## config.mk

```make
export PLATFORM = asap7
export DESIGN_NAME = servo_motion_sched
export DESIGN_NICKNAME = d
export VERILOG_FILES = /design/src/rtl/servo_pkg.sv /design/src/rtl/servo_frame_timer.sv /design/src/rtl/servo_motion_sched.sv
export SDC_FILE = /design/constraint.sdc
export NUM_CORES = 1
export LEC_CHECK = 0
export ABC_AREA = 1
export BUFFER_PORTS_ARGS = -buffer_cell BUFx2_ASAP7_75t_R
export CAP_MARGIN = 20
export CORE_MARGIN = 1.5
export CORE_UTILIZATION = 50
export CORNER = WC
export DETAILED_ROUTE_END_ITERATION = 8
export PLACE_DENSITY_LB_ADDON = 0.15
export SLEW_MARGIN = 20
export SYNTH_ARGS = -nofsm -noshare
export SYNTH_HDL_FRONTEND = slang
export SYNTH_SLANG_ARGS = --single-unit
```

## constraint.sdc

```tcl
# times in ps, capacitances in fF
create_clock -name sclk_i -period 950 [get_ports sclk_i]
set_clock_uncertainty 20 [all_clocks]
set_input_delay 142.5 -clock sclk_i [delete_from_list [all_inputs] [get_ports sclk_i]]
set_output_delay 142.5 -clock sclk_i [all_outputs]
set_load 2 [all_outputs]
```

## src/rtl/servo_pkg.sv

```systemverilog
// servo_pkg: shared constants, FSM state encoding and the per-frame step helper
// for the servo motion scheduler.
//
// Contents:
//   ANG_W, ANG_MAX, ANG_MID, PWM_FRAME  angle width/range and default frame length
//   state_t / StIdle, StUpdate, StSettle  scheduler FSM encoding
//   step_toward()                        one rate-limited move of cur toward tgt
package servo_pkg;

    localparam int unsigned ANG_W     = 9;
    localparam int unsigned ANG_MAX   = 270;
    localparam int unsigned ANG_MID   = 135;
    localparam int unsigned PWM_FRAME = 2_000_000;

    typedef logic [1:0] state_t;

    localparam state_t StIdle   = 2'd0;
    localparam state_t StUpdate = 2'd1;
    localparam state_t StSettle = 2'd2;

    // Move cur toward tgt by at most step. Lands exactly on tgt when close
    // enough, so the result never overshoots and stays between cur and tgt.
    function automatic logic [ANG_W-1:0] step_toward(
        input logic [ANG_W-1:0] cur,
        input logic [ANG_W-1:0] tgt,
        input logic [ANG_W-1:0] step
    );
        logic signed [ANG_W:0] diff;
        logic signed [ANG_W:0] mag;
        diff = $signed({1'b0, tgt}) - $signed({1'b0, cur});
        mag  = diff[ANG_W] ? -diff : diff;
        if (mag <= $signed({1'b0, step})) begin
            return tgt;
        end else if (diff[ANG_W]) begin
            return cur - step;
        end else begin
            return cur + step;
        end
    endfunction

endpackage

```

## src/rtl/servo_frame_timer.sv

```systemverilog
// servo_frame_timer: free-running PWM frame counter.
//
// Counts 0..FRAME_CYCLES-1 and wraps; frame_tick_o is high for the single
// cycle in which the count equals FRAME_CYCLES-1.
//
// Ports:
//   sclk_i        system clock
//   rst_i         synchronous reset, active-high (count returns to 0)
//   frame_tick_o  1-cycle frame boundary pulse
module servo_frame_timer
    import servo_pkg::*;
#(
    parameter int unsigned FRAME_CYCLES = PWM_FRAME
) (
    input  logic sclk_i,
    input  logic rst_i,
    output logic frame_tick_o
);

    localparam int unsigned CNT_W = (FRAME_CYCLES > 1) ? $clog2(FRAME_CYCLES) : 1;
    localparam logic [CNT_W-1:0] CntLast = CNT_W'(FRAME_CYCLES - 1);

    logic [CNT_W-1:0] cnt_q;
    logic [CNT_W-1:0] cnt_d;

    always_comb begin
        cnt_d = (cnt_q == CntLast) ? '0 : cnt_q + CNT_W'(1);
    end

    always_ff @(posedge sclk_i) begin
        if (rst_i) begin
            cnt_q <= '0;
        end else begin
            cnt_q <= cnt_d;
        end
    end

    assign frame_tick_o = (cnt_q == CntLast);

endmodule

```

## src/rtl/servo_motion_sched.sv

```systemverilog
// servo_motion_sched: rate-limited motion scheduler for NCH hobby servos.
//
// Target angles arrive over a valid/ready handshake (accepted only while
// idle). Once per PWM frame the scheduler walks every channel, one per cycle,
// moving its current angle toward its target by at most STEP_MAX degrees,
// then spends one settle cycle reporting completion.
//
// Configuration macro:
//   SERVO_SOFT_LIMIT_EN  when defined, in-range commands are clamped to
//                        [SOFT_MIN, SOFT_MAX] before being stored as targets.
//
// Ports:
//   sclk_i        system clock
//   rst_i         synchronous reset, active-high
//   cmd_valid_i   command present
//   cmd_ready_o   high only while idle; accept = valid & ready
//   cmd_ch_i      target channel
//   cmd_angle_i   target angle in degrees
//   cmd_err_o     1-cycle pulse after a rejected command
//   angle_out_o   current angles, channel k at [9k+8:9k]
//   frame_tick_o  1-cycle frame boundary pulse
//   busy_o        registered: some channel has not reached its target
//   sig_done_o    pulse in the settle cycle when a pass moved and all settled
module servo_motion_sched
    import servo_pkg::*;
#(
    parameter int unsigned NCH          = 4,
    parameter int unsigned FRAME_CYCLES = PWM_FRAME,
    parameter int unsigned STEP_MAX     = 3,
    parameter int unsigned INIT_ANGLE   = ANG_MID,
    parameter int unsigned SOFT_MIN     = 30,
    parameter int unsigned SOFT_MAX     = 240,
    localparam int unsigned CHW         = $clog2(NCH)
) (
    input  logic                 sclk_i,
    input  logic                 rst_i,
    input  logic                 cmd_valid_i,
    output logic                 cmd_ready_o,
    input  logic [CHW-1:0]       cmd_ch_i,
    input  logic [ANG_W-1:0]     cmd_angle_i,
    output logic                 cmd_err_o,
    output logic [NCH*ANG_W-1:0] angle_out_o,
    output logic                 frame_tick_o,
    output logic                 busy_o,
    output logic                 sig_done_o
);

    localparam logic [ANG_W-1:0] StepAng = ANG_W'(STEP_MAX);
    localparam logic [ANG_W-1:0] InitAng = ANG_W'(INIT_ANGLE);

    logic [ANG_W-1:0] cur_q [NCH];
    logic [ANG_W-1:0] cur_d [NCH];
    logic [ANG_W-1:0] tgt_q [NCH];
    logic [ANG_W-1:0] tgt_d [NCH];
    state_t           state_q, state_d;
    logic [CHW-1:0]   ch_q, ch_d;
    logic             moved_q, moved_d;
    logic             busy_q, busy_d;
    logic             err_q, err_d;

    logic             frame_tick;
    logic             accept;
    logic             cmd_bad;
    logic [ANG_W-1:0] cmd_tgt;

    servo_frame_timer #(
        .FRAME_CYCLES (FRAME_CYCLES)
    ) u_frame_timer (
        .sclk_i       (sclk_i),
        .rst_i        (rst_i),
        .frame_tick_o (frame_tick)
    );

    assign cmd_ready_o = (state_q == StIdle);
    assign accept      = cmd_valid_i && cmd_ready_o;
    assign cmd_bad     = (cmd_angle_i > ANG_W'(ANG_MAX)) || (32'(cmd_ch_i) >= NCH);

    always_comb begin
`ifdef SERVO_SOFT_LIMIT_EN
        if (cmd_angle_i < ANG_W'(SOFT_MIN)) begin
            cmd_tgt = ANG_W'(SOFT_MIN);
        end else if (cmd_angle_i > ANG_W'(SOFT_MAX)) begin
            cmd_tgt = ANG_W'(SOFT_MAX);
        end else begin
            cmd_tgt = cmd_angle_i;
        end
`else
        cmd_tgt = cmd_angle_i;
`endif
    end

    always_comb begin
        state_d = state_q;
        ch_d    = ch_q;
        moved_d = moved_q;
        err_d   = 1'b0;
        for (int k = 0; k < NCH; k++) begin
            cur_d[k] = cur_q[k];
            tgt_d[k] = tgt_q[k];
        end

        // Commands are only accepted in idle, so a pass always sees stable
        // targets; a command taken in the tick cycle lands before the pass.
        if (accept) begin
            if (cmd_bad) begin
                err_d = 1'b1;
            end else begin
                for (int k = 0; k < NCH; k++) begin
                    if (cmd_ch_i == CHW'(k)) begin
                        tgt_d[k] = cmd_tgt;
                    end
                end
            end
        end

        case (state_q)
            StIdle: begin
                if (frame_tick) begin
                    state_d = StUpdate;
                    ch_d    = '0;
                    moved_d = 1'b0;
                end
            end
            StUpdate: begin
                for (int k = 0; k < NCH; k++) begin
                    if (ch_q == CHW'(k)) begin
                        cur_d[k] = step_toward(cur_q[k], tgt_q[k], StepAng);
                        if (cur_q[k] != tgt_q[k]) begin
                            moved_d = 1'b1;
                        end
                    end
                end
                if (ch_q == CHW'(NCH - 1)) begin
                    state_d = StSettle;
                end else begin
                    ch_d = ch_q + CHW'(1);
                end
            end
            StSettle: begin
                state_d = StIdle;
            end
            default: begin
                state_d = StIdle;
            end
        endcase

        // Built from next-state values so a new target raises busy the
        // cycle right after it is accepted.
        busy_d = 1'b0;
        for (int k = 0; k < NCH; k++) begin
            busy_d = busy_d | (cur_d[k] != tgt_d[k]);
        end
    end

    always_ff @(posedge sclk_i) begin
        if (rst_i) begin
            state_q <= StIdle;
            ch_q    <= '0;
            moved_q <= 1'b0;
            busy_q  <= 1'b0;
            err_q   <= 1'b0;
            for (int k = 0; k < NCH; k++) begin
                cur_q[k] <= InitAng;
                tgt_q[k] <= InitAng;
            end
        end else begin
            state_q <= state_d;
            ch_q    <= ch_d;
            moved_q <= moved_d;
            busy_q  <= busy_d;
            err_q   <= err_d;
            for (int k = 0; k < NCH; k++) begin
                cur_q[k] <= cur_d[k];
                tgt_q[k] <= tgt_d[k];
            end
        end
    end

    always_comb begin
        for (int k = 0; k < NCH; k++) begin
            angle_out_o[k*ANG_W +: ANG_W] = cur_q[k];
        end
    end

    assign cmd_err_o    = err_q;
    assign busy_o       = busy_q;
    assign frame_tick_o = frame_tick;
    // busy_q already reflects the last channel's update during settle.
    assign sig_done_o   = (state_q == StSettle) && moved_q && !busy_q;

endmodule

```

### Word level (Yosys, flattened, before mapping)

Memories as Yosys holds them, arrays and structs flattened.
Index checks and enable logic that the tools add are counted.

| cells by class | value |
|---|---|
| bitwise gates (word level) | 12 |
| muxes and demuxes | 51 |
| add/sub/neg operators | 18 |
| reduce and logical (&&, ||, !) cells | 13 |
| order comparisons | 5 |
| equal/unequal tests | 20 |

Operators with widths:

| kind | number |
|---|---|
| 9-bit 2-to-1 mux | 24 |
| 36-bit 2-to-1 mux | 3 |
| 9-bit inequality test | 8 |
| 10-bit by 3-bit <= comparator with 1-bit output (second input constant) | 4 |
| 10-bit 2-to-1 mux | 4 |
| 10-bit negation | 4 |
| 9-bit by 9-bit subtractor with 10-bit output | 4 |
| 9-bit by 2-bit adder with 9-bit output (second input constant) | 4 |
| 9-bit by 2-bit subtractor with 9-bit output (second input constant) | 4 |
| 21-bit by 1-bit adder with 21-bit output (second input constant) | 1 |
| 21-bit equality test (second input constant) | 1 |
| 1-bit 2-to-1 mux | 13 |
| 1-bit OR | 11 |
| 2-bit equality test (second input constant) | 5 |
| 9-bit greater-than comparator (second input constant) | 1 |
| 2-bit 2-to-1 mux | 4 |
| 2-bit one-hot mux with 2 select lines | 2 |
| 2-bit by 1-bit equality test with 1-bit output (second input constant) | 3 |
| 2-bit zero test | 3 |
| 2-bit inequality test (second input constant) | 2 |
| 2-bit AND reduction | 2 |
| 2-bit OR reduction | 2 |
| 1-bit logical AND | 3 |
| 3-bit AND reduction | 1 |
| other kinds (6) | 6 |

| word-level totals | value |
|---|---|
| input bits | 14 |
| RAM bits | 72 |
| output and inout port bits | 41 |
| memories kept | 2 |
| flip-flop bits (word level) | 28 |

Memories:

| name | depth | width | rd ports | clocked after memory_dff | wr ports | RTL line | source |
|---|---|---|---|---|---|---|---|
| cur_q | 4 | 9 | 4 | 0 | 4 | servo_motion_sched.sv:51 | `logic [ANG_W-1:0] cur_q [NCH];` |
| tgt_q | 4 | 9 | 4 | 0 | 4 | servo_motion_sched.sv:53 | `logic [ANG_W-1:0] tgt_q [NCH];` |

### Logic depth before layout (Yosys ltp)

Gate-level depths: netlist (run 1).

| logic depth | value |
|---|---|
| word-level depth | 11 |
| gate-level depth with buffers | 24 |

### By module

Synthesis (run 1) repeated with hierarchy kept, for this count alone.

| unflattened totals | value |
|---|---|
| cell total of the unflattened synthesis | 1426 |
| area, all modules | 161.634 um2 |

By module, submodules not included:

| module | instances | cells each | area an instance (um2) |
|---|---|---|---|
| servo_motion_sched | 1 | 1267 | 141.441 |
| servo_frame_timer | 1 | 159 | 20.193 |

### Worst setup path after synthesis (run 1)

No wires, ideal clock.

| path | value |
|---|---|
| path type | register -> register |
| start point | memory cur_q[2][1] |
| end point | register busy_q (netlist: busy_o) |
| clock period less this slack | 872.7 ps |
| slack | 77.3 ps |
| cell stages (with the launch flop) | 22 |
| path buffers | 1 |
| arrival | 822.8 ps |
| setup time | 29.9 ps |
| path through | DFFHQNx1 -> AND2x2 -> OAI22x1 -> OAI21x1 -> FAx1 -> INVx1 -> FAx1 -> NOR2x1 -> OA21x2 -> XOR2x2 -> NOR2x1 -> AND4x1 -> AOI21x1 -> BUFx2 -> AOI21x1 -> AOI21x1 -> XNOR2x2 -> NAND2x1 -> AOI21x1 -> OAI21x1 -> NOR3x1 -> AOI21x1 |

RTL lines:

| element | RTL line | source |
|---|---|---|
| start: declaration | servo_motion_sched.sv:51 |  |
| end signal: assignment | servo_motion_sched.sv:170 | `busy_q <= busy_d;` |
| end: declaration | servo_motion_sched.sv:58 | `logic busy_q, busy_d;` |

==> results of run 1 <==
## layout make-up
cell class	instances	area, um^2	area share, %
flip-flops and latches	100	29.16	19.16
inverters	186	8.835	5.807
clock inverters	1	0.07290	0.04791
multi-input cells	959	103.3	67.92
clock buffers	15	2.070	1.361
repair buffers	69	5.059	3.325
well taps	124	3.616	2.376
## cell families after synthesis
logic type                 Yosys count  share of synthesized area, %
xor gates and xnor gates           125                         13.87
AOI/OAI and AO/OA                  318                         23.37
buffers and inverters              224                         8.883
and+or+nand+nor                    504                         32.39
adders and majority gates           12                         1.434
DFF                                100                         20.05
## critical path: stages (launching register included)
cell and delay, ps:
DFFHQNx1 113, INVx2 39, NAND2x1 32, AOI21x1 26, OAI21x1 37, FAx1 38
INVx1 33, NAND2x1 20, AOI21x1 26, AOI21x1 20, XOR2x2 55, AND3x1 42
NAND3x1 17, NAND2x1 55, BUFx2 71, AOI21x1 23, AOI21x1 33, XNOR2x2 62
OAI21x1 15, NOR3x1 32, NAND3x1 29, NOR3x1 26, AOI21x1 19
## path summary, 6_finish.rpt
| check | from | end | slack (ps) | cells after the start |
|---|---|---|---|---|
| max | cur_q[3][0] | busy_o | 39 | 22 |
| min | u_frame_timer.cnt_q[1] | u_frame_timer.cnt_q[1] | 76 | 2 |
| max reg2reg | cur_q[3][0] | busy_o | 39 | 22 |
| min reg2reg | u_frame_timer.cnt_q[1] | u_frame_timer.cnt_q[1] | 76 | 2 |
## sequential cells by signal, summed over array words and instances (netlist names)
register,count
cur_q,36
moved_q,1
busy_o,1
ch_q,2
cmd_err_o,1
tgt_q,36
state_q,2
u_frame_timer.cnt_q,21
## metal layers
layer	vias to the layer above	global-route usage [%]	routed length (um)
M2	5395	19.87	1192
M7	-	0	0
M1	4137	-	-
M4	38	1.998	175
M5	0	1.252	37
M3	334	18.13	1447
M6	0	0	0
## power by group
| group | switching, mW | leakage, nW | internal, mW | total (mW) |
|---|---|---|---|---|
| Sequential | 0.00183 | 280 | 0.0990 | 0.101 |
| Combinational | 0.0629 | 1770 | 0.0469 | 0.112 |
| Clock | 0.0335 | 39.0 | 0.0326 | 0.0661 |
| Total | 0.0982 | 2090 | 0.179 | 0.279 |
## cell usage in the layout (no fill, tap or decap), types with 11 or more instances in the layout
cell type,netlist,routed
AO21x1,96,96
NOR2x2,11,11
DFFHQNx1,100,100
INVx2,17,18
NOR2x1,162,162
NAND2x1,157,157
OR2x2,13,13
OA21x2,42,42
OAI21x1,86,86
XOR2x2,87,87
INVx1,159,158
XNOR2x2,30,30
AND2x2,53,53
AOI21x1,85,85
NAND3x1,13,13
BUFx2,17,68
AND3x1,61,61
## stage by stage
stage          power [mW]  setup WS (ps)
2_1_floorplan      0.2095          77.32
3_3_place_gp       0.2162          40.03
3_5_place_dp       0.2167          28.31
4_1_cts            0.2791          17.10
5_1_grt            0.2875          1.705
6_report           0.2788          38.56
## timing repair
item | in CTS | in global routing
setup buffers | 0 | 3
endpoints found under the setup margin | 0 | 1
resized for setup | 0 | 1
==> flow_summary.yaml, run 1 <==
outcome:
  outcome: "complete, no violations"
flow_run:
  cap_violations: 0
critical_path:
  cp.arrival_ps: 964
  critPathMaxFanout: 7
  crit_required_ps: 1003
  crit_path_end_kind: "flip-flop"
  start_kind: "flip-flop"
  crit_type: "reg -> reg"
power:
  leakage_nw: 2087
  pwr_density_cell_nw_per_um2: 1832
  peakVddDrop_mv: 0.6887
timing:
  setup_viol: 0
  hold_viol: 0
  worst_hold_slack_ps: 76.33
  min_period_over_period_pct: 95.94
  setup_tns_ps: 0
  worst_pin_slew_ps: 215.9
  final_max_slew_viol_count: 0
  fmax_ghz: 1.097
  relSlewSlack_pct: 32.53
  rsz0062_at_grt: "false"
  min_period_ps: 911.4
final_layout:
  final_layout_size_suffix_gt1_share_pct: 27.29
  area_growth_pct: 4.632
  final_util_pct: 53.44
  fill_cells: 1631
  nets: 1346
  final_cell_area_um2: 152.2
  num_antenna_cells: 0
  fin_cells: 1454
clock_network:
  cts_root_buffer: "BUFx4"
  clk_latency_ps: 100
  clkTransAtPathRegs_ps: 45
  cts.path.max_buffers: 2
  h-tree-depth: 3
  cts.sinks: 100
  cts_tree: "built"
  cts_made_buffers: 9
  holdBufCountCts: 0
routing:
  antenna_left: 0
  avgViaCountPerCell: 6.812
  wl_um: 2852
  route.detailed.drc: 0
  drtPass1Iterations: 4
  num_vias: 9904
  wire_per_inst_um: 1.961
  drtIter0Drc: 162
floorplanning:
  start_util_pct: 51.07
  die_width_um: 20.05
  die_h_um: 20.05
  rows: 62
  coreArea_um2: 284.7
  dieArea_um2: 402.2
  io_pins: 55
placement:
  gp_congestion: 0.5596
  post-dp-hpwl_um: 2376
  placed_cell_area_um2: 149.8
  io_buffers: 54
  placed_cells_incl_taps: 1435
synth:
  ys_dominant_reg_cell: "DFFHQNx1"
  avgSynthCellArea_um2: 0.1133
  netlist.area_leader.share_pct: 20.05
  async_reset_ff_share_pct: 0
  synth_cell_types: 46
  yosys-top-cells-area: "DFFHQNx1, NOR2x1, XOR2x2"
  syn_nets: 1304
  ys_ff_latch: 100
  syn_area_um2: 145.4
  synth_top_cell_by_area: "DFFHQNx1"
  yosysMostFrequentCell: "NOR2x1"
  ys_warn_count: 1
  synth_common_cells: "NOR2x1, INVx1, NAND2x1"
  synth_seq_area_share_pct: 20.05
  synthCells: 1283
global_route:
  grt_pass1_wl_um: 4558
  track_usage_pct: 8.570
  grt_pass1_vias: 9265
  grt_max_degree: 28
  gr-total-overflow: 0
worst_hold_path:
  min_path_type: "reg -> reg"
Power figures use the tool's default switching activity.
==> inputs of run 2 (changes only) <==
--- a/config.mk
+++ b/config.mk
@@ -5,7 +5,7 @@
 export SDC_FILE = /design/constraint.sdc
 export NUM_CORES = 1
 export LEC_CHECK = 0
-export ABC_AREA = 1
+export ABC_AREA = 0
 export BUFFER_PORTS_ARGS = -buffer_cell BUFx2_ASAP7_75t_R
 export CAP_MARGIN = 20
 export CORE_MARGIN = 1.5
==> run 2 against run 1 <==
  * Largest cell class unchanged
  * Synthesized area is 3.7% higher
  * Via count rose by 25%
  * First-iteration DRC count rose by 88%
  * Critical endpoint unchanged
  * Final cell count rose by 5.6%
  * Core utilization up 2.5 points
==> flow_summary.yaml, run 2 <==
outcome:
  outcome: "complete, no violations"
global_route:
  track_usage_pct: 10.53
  grt_max_degree: 38
  grt_pass1_vias: 10750
  grt_pass1_wl_um: 5634
  gr-total-overflow: 0
timing:
  worst_pin_slew_ps: 216.6
  setup_viol: 0
  setup_slack_ps: 7.433
  fmax_ghz: 1.061
  rsz0062_at_grt: "true"
  hold_viol: 0
  setup_tns_ps: 0
  relSlewSlack_pct: 32.31
  min_period_over_period_pct: 99.22
  final_max_slew_viol_count: 0
  min_period_ps: 942.6
critical_path:
  critPathTopFamily: "simple AND/OR/NAND/NOR gates"
  cp.buffers_inverters: 3
  crit_chain: "INVx2 -> OA211x2 -> AOI21x1 -> FAx1 -> INVx1 -> FAx1 -> XNOR2x2 -> XNOR2x2 -> OR3x1 -> AO21x1 -> OR4x1 -> AND4x1 -> OA211x2 -> BUFx2 -> AOI22x1 -> AND2x2 -> XNOR2x2 -> AND4x1 -> AND4x1 -> AOI21x1"
  cp_slowest_stage_delay_ps: 93
  crit_type: "reg -> reg"
  critPathMaxFanout: 7
  crit_required_ps: 1008
  start_kind: "flip-flop"
  crit_path_end_kind: "flip-flop"
  cp.arrival_ps: 1000
  critPathSlowestCell: "DFFHQNx1"
clock_network:
  cts.path.max_buffers: 2
  cts_made_buffers: 9
  clkTransAtPathRegs_ps: 45
  cts.sinks: 100
  cts_tree: "built"
  clk_latency_ps: 102
  cts_root_buffer: "BUFx4"
  h-tree-depth: 3
synth:
  avgSynthCellArea_um2: 0.1171
  ys_ff_latch: 100
  ys_dominant_reg_cell: "DFFHQNx1"
  synthCells: 1288
  netlist.area_leader.share_pct: 19.33
  synth_top_cell_by_area: "DFFHQNx1"
  yosys-top-cells-area: "DFFHQNx1, XNOR2x2, NAND2x1"
  async_reset_ff_share_pct: 0
  ys_warn_count: 1
  syn_area_um2: 150.9
  synth_seq_area_share_pct: 19.33
  synth_cell_types: 44
  synth_common_cells: "INVx1, NAND2x1, AND2x2"
  syn_nets: 1309
placement:
  gp_congestion: 0.5869
  io_buffers: 54
  place_ws_ps: -7.080
  placed_cell_area_um2: 161.9
  post-dp-hpwl_um: 2900
floorplanning:
  start_util_pct: 51.17
  coreArea_um2: 294.9
  die_h_um: 20.37
  rows: 63
  die_width_um: 20.37
  io_pins: 55
  dieArea_um2: 414.9
power:
  pwr_density_cell_nw_per_um2: 1610
  peakVddDrop_mv: 0.6143
  leakage_nw: 2350
routing:
  num_vias: 12400
  avgViaCountPerCell: 8.076
  route.detailed.drc: 0
  antenna_left: 0
  wire_per_inst_um: 2.409
  drtIter0Drc: 304
  drtPass1Iterations: 4
  wl_um: 3698
final_layout:
  final_cell_mix: "BUFx2, NAND2x1, INVx1"
  area_growth_pct: 9.316
  final_layout_size_suffix_gt1_share_pct: 43.08
  fill_cells: 1675
  seq_area_um2: 29.16
  multi_input_area_um2: 111.4
  nets: 1426
  num_antenna_cells: 0
  final_cell_area_um2: 164.9
  top_regs: "cur_q (36), tgt_q (36), u_frame_timer.cnt_q (21)"
  layout_commonest_cell: "BUFx2"
worst_hold_path:
  min_path_type: "in -> reg"
flow_run:
  cap_violations: 0
## run 2: cell types whose count changed after synthesis, sizes merged, moves of 30 or more
| cell | delta |
|---|---|
| AOI21 | -63 |
| NOR2 | -118 |
| XNOR2 | +50 |
| INV | -70 |
| OAI21 | -58 |
| OA211 | +36 |
| XOR2 | -72 |
| AND2 | +48 |
| NAND2 | -51 |
| BUF | +38 |
| OR4 | +30 |
| OR3 | +58 |
## run 2: through the flow
| step | util, % | power [mW] | hold slack (ps) | instances |
|---|---|---|---|---|
| 2_1_floorplan | - | 0.1936 | 73.72 | 1288 |
| 3_3_place_gp | 54.89 | 0.2081 | 76.30 | 1510 |
| 3_5_place_dp | 54.89 | 0.2084 | 77.20 | 1510 |
| 4_1_cts | 55.61 | 0.2643 | 67.67 | 1527 |
| 5_1_grt | 55.94 | 0.2729 | 67.71 | 1535 |
| 6_report | 55.94 | 0.2655 | 70.67 | 1535 |
## run 2: timing repair
action,4_1_cts,5_1_grt
hold buffers,0,0
gates cloned,1,0
resized for setup,1,8
setup endpoints to repair,1,1
setup buffers,1,6
pin swaps,3,19
endpoints found under the hold margin,0,0
## run 2: worst paths after layout
check	start	endpoint	slack, ps	cells past startpoint
hold reg to reg	u_frame_timer.cnt_q[4]	u_frame_timer.cnt_q[4]	77	2
setup / recovery	cur_q[2][1]	busy_o	7	20
hold / removal	cmd_angle_i[2]	tgt_q[0][2]	71	3
setup reg to reg	cur_q[2][1]	busy_o	7	20
## run 2: cell families after synthesis
kind of cell / Yosys count / share of synthesized area, %
and+or+nand+nor: 529 / 32.68
AOI/OAI and AO/OA: 346 / 27.89
buffers and inverters: 192 / 7.238
xor gates and xnor gates: 103 / 10.96
DFF: 100 / 19.33
adders and majority gates: 18 / 1.904
## run 2: routing by layer
layer  global-route usage, %  vias up  routed length [um]
M1                         -     4782                   -
M2                     25.34     6857                1447
M3                     21.76      688                1834
M4                     2.248       70                 347
M5                     1.428        0                  68
M6                         0        0                   0
M7                         0        -                   0
## run 2: final cells by class
class,count,share of cell area [%]
clock buffers,11,0.8045
clock inverters,4,0.3448
inverters,116,3.182
multi-input cells,997,67.55
flip-flops and latches,100,17.68
well taps,126,2.228
repair buffers,181,8.213
## run 2: worst register-to-register path, stage by stage, from the launching register on
cell and delay [ps]:
DFFHQNx1 93, INVx2 22, OA211x2 42, AOI21x1 19, FAx1 43, INVx1 32, FAx1 48, XNOR2x2 66
XNOR2x2 42, OR3x1 57, AO21x1 43, OR4x1 69, AND4x1 36, OA211x2 65, BUFx2 42, AOI22x1 23
AND2x2 39, XNOR2x2 52, AND4x1 25, AND4x1 27, AOI21x1 17
## run 2: report_power, final
part | total (mW) | internal [mW] | switching (mW)
combinational | 0.106 | 0.0504 | 0.0539
sequential | 0.101 | 0.0991 | 0.00170
clock | 0.0582 | 0.0223 | 0.0359
==> inputs of run 3 (changes only) <==
--- a/config.mk
+++ b/config.mk
@@ -12,7 +12,7 @@
 export CORE_UTILIZATION = 50
 export CORNER = WC
 export DETAILED_ROUTE_END_ITERATION = 8
-export PLACE_DENSITY_LB_ADDON = 0.15
+export PLACE_DENSITY = 0.79
 export SLEW_MARGIN = 20
 export SYNTH_ARGS = -nofsm -noshare
 export SYNTH_HDL_FRONTEND = slang
==> run 3 against run 2 <==
  * The flow now finishes with violations (negative setup slack)
  * Via count shrank 0.23%
  * Flip-flop and latch count is the same
  * Global-route usage down 0.15 points
  * Routed wire length shrank 1.8%
  * First-iteration DRC count fell by 5.9%
  * Critical path depth is 2 higher
  * Count of clock-buffer cells in the layout did not move
  * Highest routed layer unchanged
==> flow_summary.yaml, run 3 (synthesis results as in run 2) <==
power:
  pwr_density_cell_nw_per_um2: 1659
  leakage_nw: 2327
  finalPower_mw: 0.2724
  peakVddDrop_mv: 0.8038
clock_network:
  clkTransAtPathRegs_ps: 52
  cts_root_buffer: "BUFx4"
  holdBufCountCts: 0
  cts.sinks: 100
  clk_latency_ps: 103
  cts_made_buffers: 9
  h-tree-depth: 3
  cts_tree: "built"
  cts.path.max_buffers: 2
final_layout:
  top_regs: "cur_q (36), tgt_q (36), u_frame_timer.cnt_q (21)"
  final_layout_size_suffix_gt1_share_pct: 42.27
  area_growth_pct: 8.842
  final_cell_area_um2: 164.2
  final_cell_mix: "BUFx2, NAND2x1, INVx1"
  num_antenna_cells: 0
  nets: 1414
  fin_cells: 1524
  layout_commonest_cell: "BUFx2"
worst_hold_path:
  min_path_type: "in -> reg"
critical_path:
  crit_type: "reg -> reg"
  crit_required_ps: 1027
  critPathMaxFanout: 3
  crit_path_end_kind: "flip-flop"
  cp.arrival_ps: 1029
  start_kind: "flip-flop"
placement:
  gp_congestion: 0.5926
  placed_cell_area_um2: 161.4
  post-dp-hpwl_um: 2851
  io_buffers: 54
  placed_cells_incl_taps: 1504
timing:
  worst_hold_slack_ps: 67.02
  fmax_ghz: 1.051
  min_period_over_period_pct: 100.2
  rsz0062_at_grt: "true"
  final_max_slew_viol_count: 0
  min_period_ps: 951.8
  setup_tns_ps: -1.802
  setup_viol: 1
  worst_pin_slew_ps: 248.7
  relSlewSlack_pct: 22.28
  hold_viol: 0
  setup_slack_ps: -1.802
routing:
  wl_um: 3630
  num_vias: 12370
  avgViaCountPerCell: 8.115
  antenna_left: 0
  drtIter0Drc: 286
  drtPass1Iterations: 4
  route.detailed.drc: 0
  wire_per_inst_um: 2.382
floorplanning:
  die_h_um: 20.37
  rows: 63
  io_pins: 55
  die_width_um: 20.37
  coreArea_um2: 294.9
  start_util_pct: 51.17
  dieArea_um2: 414.9
flow_run:
  cap_violations: 0
global_route:
  grt_busiest_layer: "M2"
  track_usage_pct: 10.37
  gr-usage-m3_pct: 21.82
  grt_max_degree: 30
  use_m4_pct: 2.051
  grt_pass1_vias: 10960
  gr-total-overflow: 0
  m2_usage_pct: 24.59
  grt_pass1_wl_um: 5625
outcome:
  outcome: "complete, but fails checks"
  violations: "negative setup slack"
==> run 3: what timing repair did <==
action                                  in CTS  in global routing
endpoints found under the setup margin       1                  1
gates cloned                                 1                  0
pin swaps                                    9                  0
setup buffers                                3                  0
resized for setup                            2                  0
==> run 3: cell type report <==
class,instances,area [um^2]
clock inverter,5,0.9769
sequential,100,29.16
tap,126,3.674
timing repair buffer,169,12.51
inverter,116,5.234
multi-input combinational,997,111.2
fill,1543,130.6
clock buffer,11,1.473
==> run 3: critical path, cell delays in order (launching register included) <==
cell and delay [ps]:
DFFHQNx1 95, INVx2 16, OA211x2 59, AOI21x1 27, FAx1 36, BUFx3 40, NAND2x1 22, AO221x2 59
NAND3x2 21, NAND2x2 23, INVx3 16, FAx1 38, INVx1 33, OR4x1 70, OA31x2 42, AO21x1 36
XOR2x2 54, XNOR2x2 36, OA211x2 38, AND4x1 42, AND5x1 55, AND4x1 50, AOI21x1 16
==> run 3: path summary, 6_finish.rpt <==
| path | start | to | slack [ps] | depth (start not counted) |
|---|---|---|---|---|
| hold reg to reg | u_frame_timer.cnt_q[4] | u_frame_timer.cnt_q[4] | 77 | 2 |
| setup / recovery | cur_q[2][0] | busy_o | -2 | 22 |
| hold / removal | cmd_angle_i[2] | tgt_q[0][2] | 67 | 3 |
| setup reg to reg | cur_q[2][0] | busy_o | -2 | 22 |
==> run 3: metrics by stage <==
stage,utilization [%],setup WS (ps)
floorplan,-,-58.42
global placement,54.72,9.706
detailed placement,54.72,-6.978
CTS,55.69,1.407
global route,55.69,-32.18
finish,55.69,-1.802
==> run 3: layer usage <==
| metal | vias up | routed length (um) | part of all wire [%] |
|---|---|---|---|
| M7 | - | 0 | 0 |
| M6 | 0 | 0 | 0 |
| M2 | 6668 | 1291 | 36 |
| M1 | 4758 | - | - |
| M3 | 868 | 1830 | 50 |
| M5 | 0 | 66 | 1.8 |
| M4 | 74 | 441 | 12 |
==> run 3: power breakdown <==
part / total (mW) / internal [mW] / leakage (nW) / switching [mW]
logic: 0.106 / 0.0500 / 2010 / 0.0542
registers: 0.101 / 0.0991 / 280 / 0.00166
clock network: 0.0651 / 0.0266 / 37.1 / 0.0385
total: 0.272 / 0.176 / 2330 / 0.0943
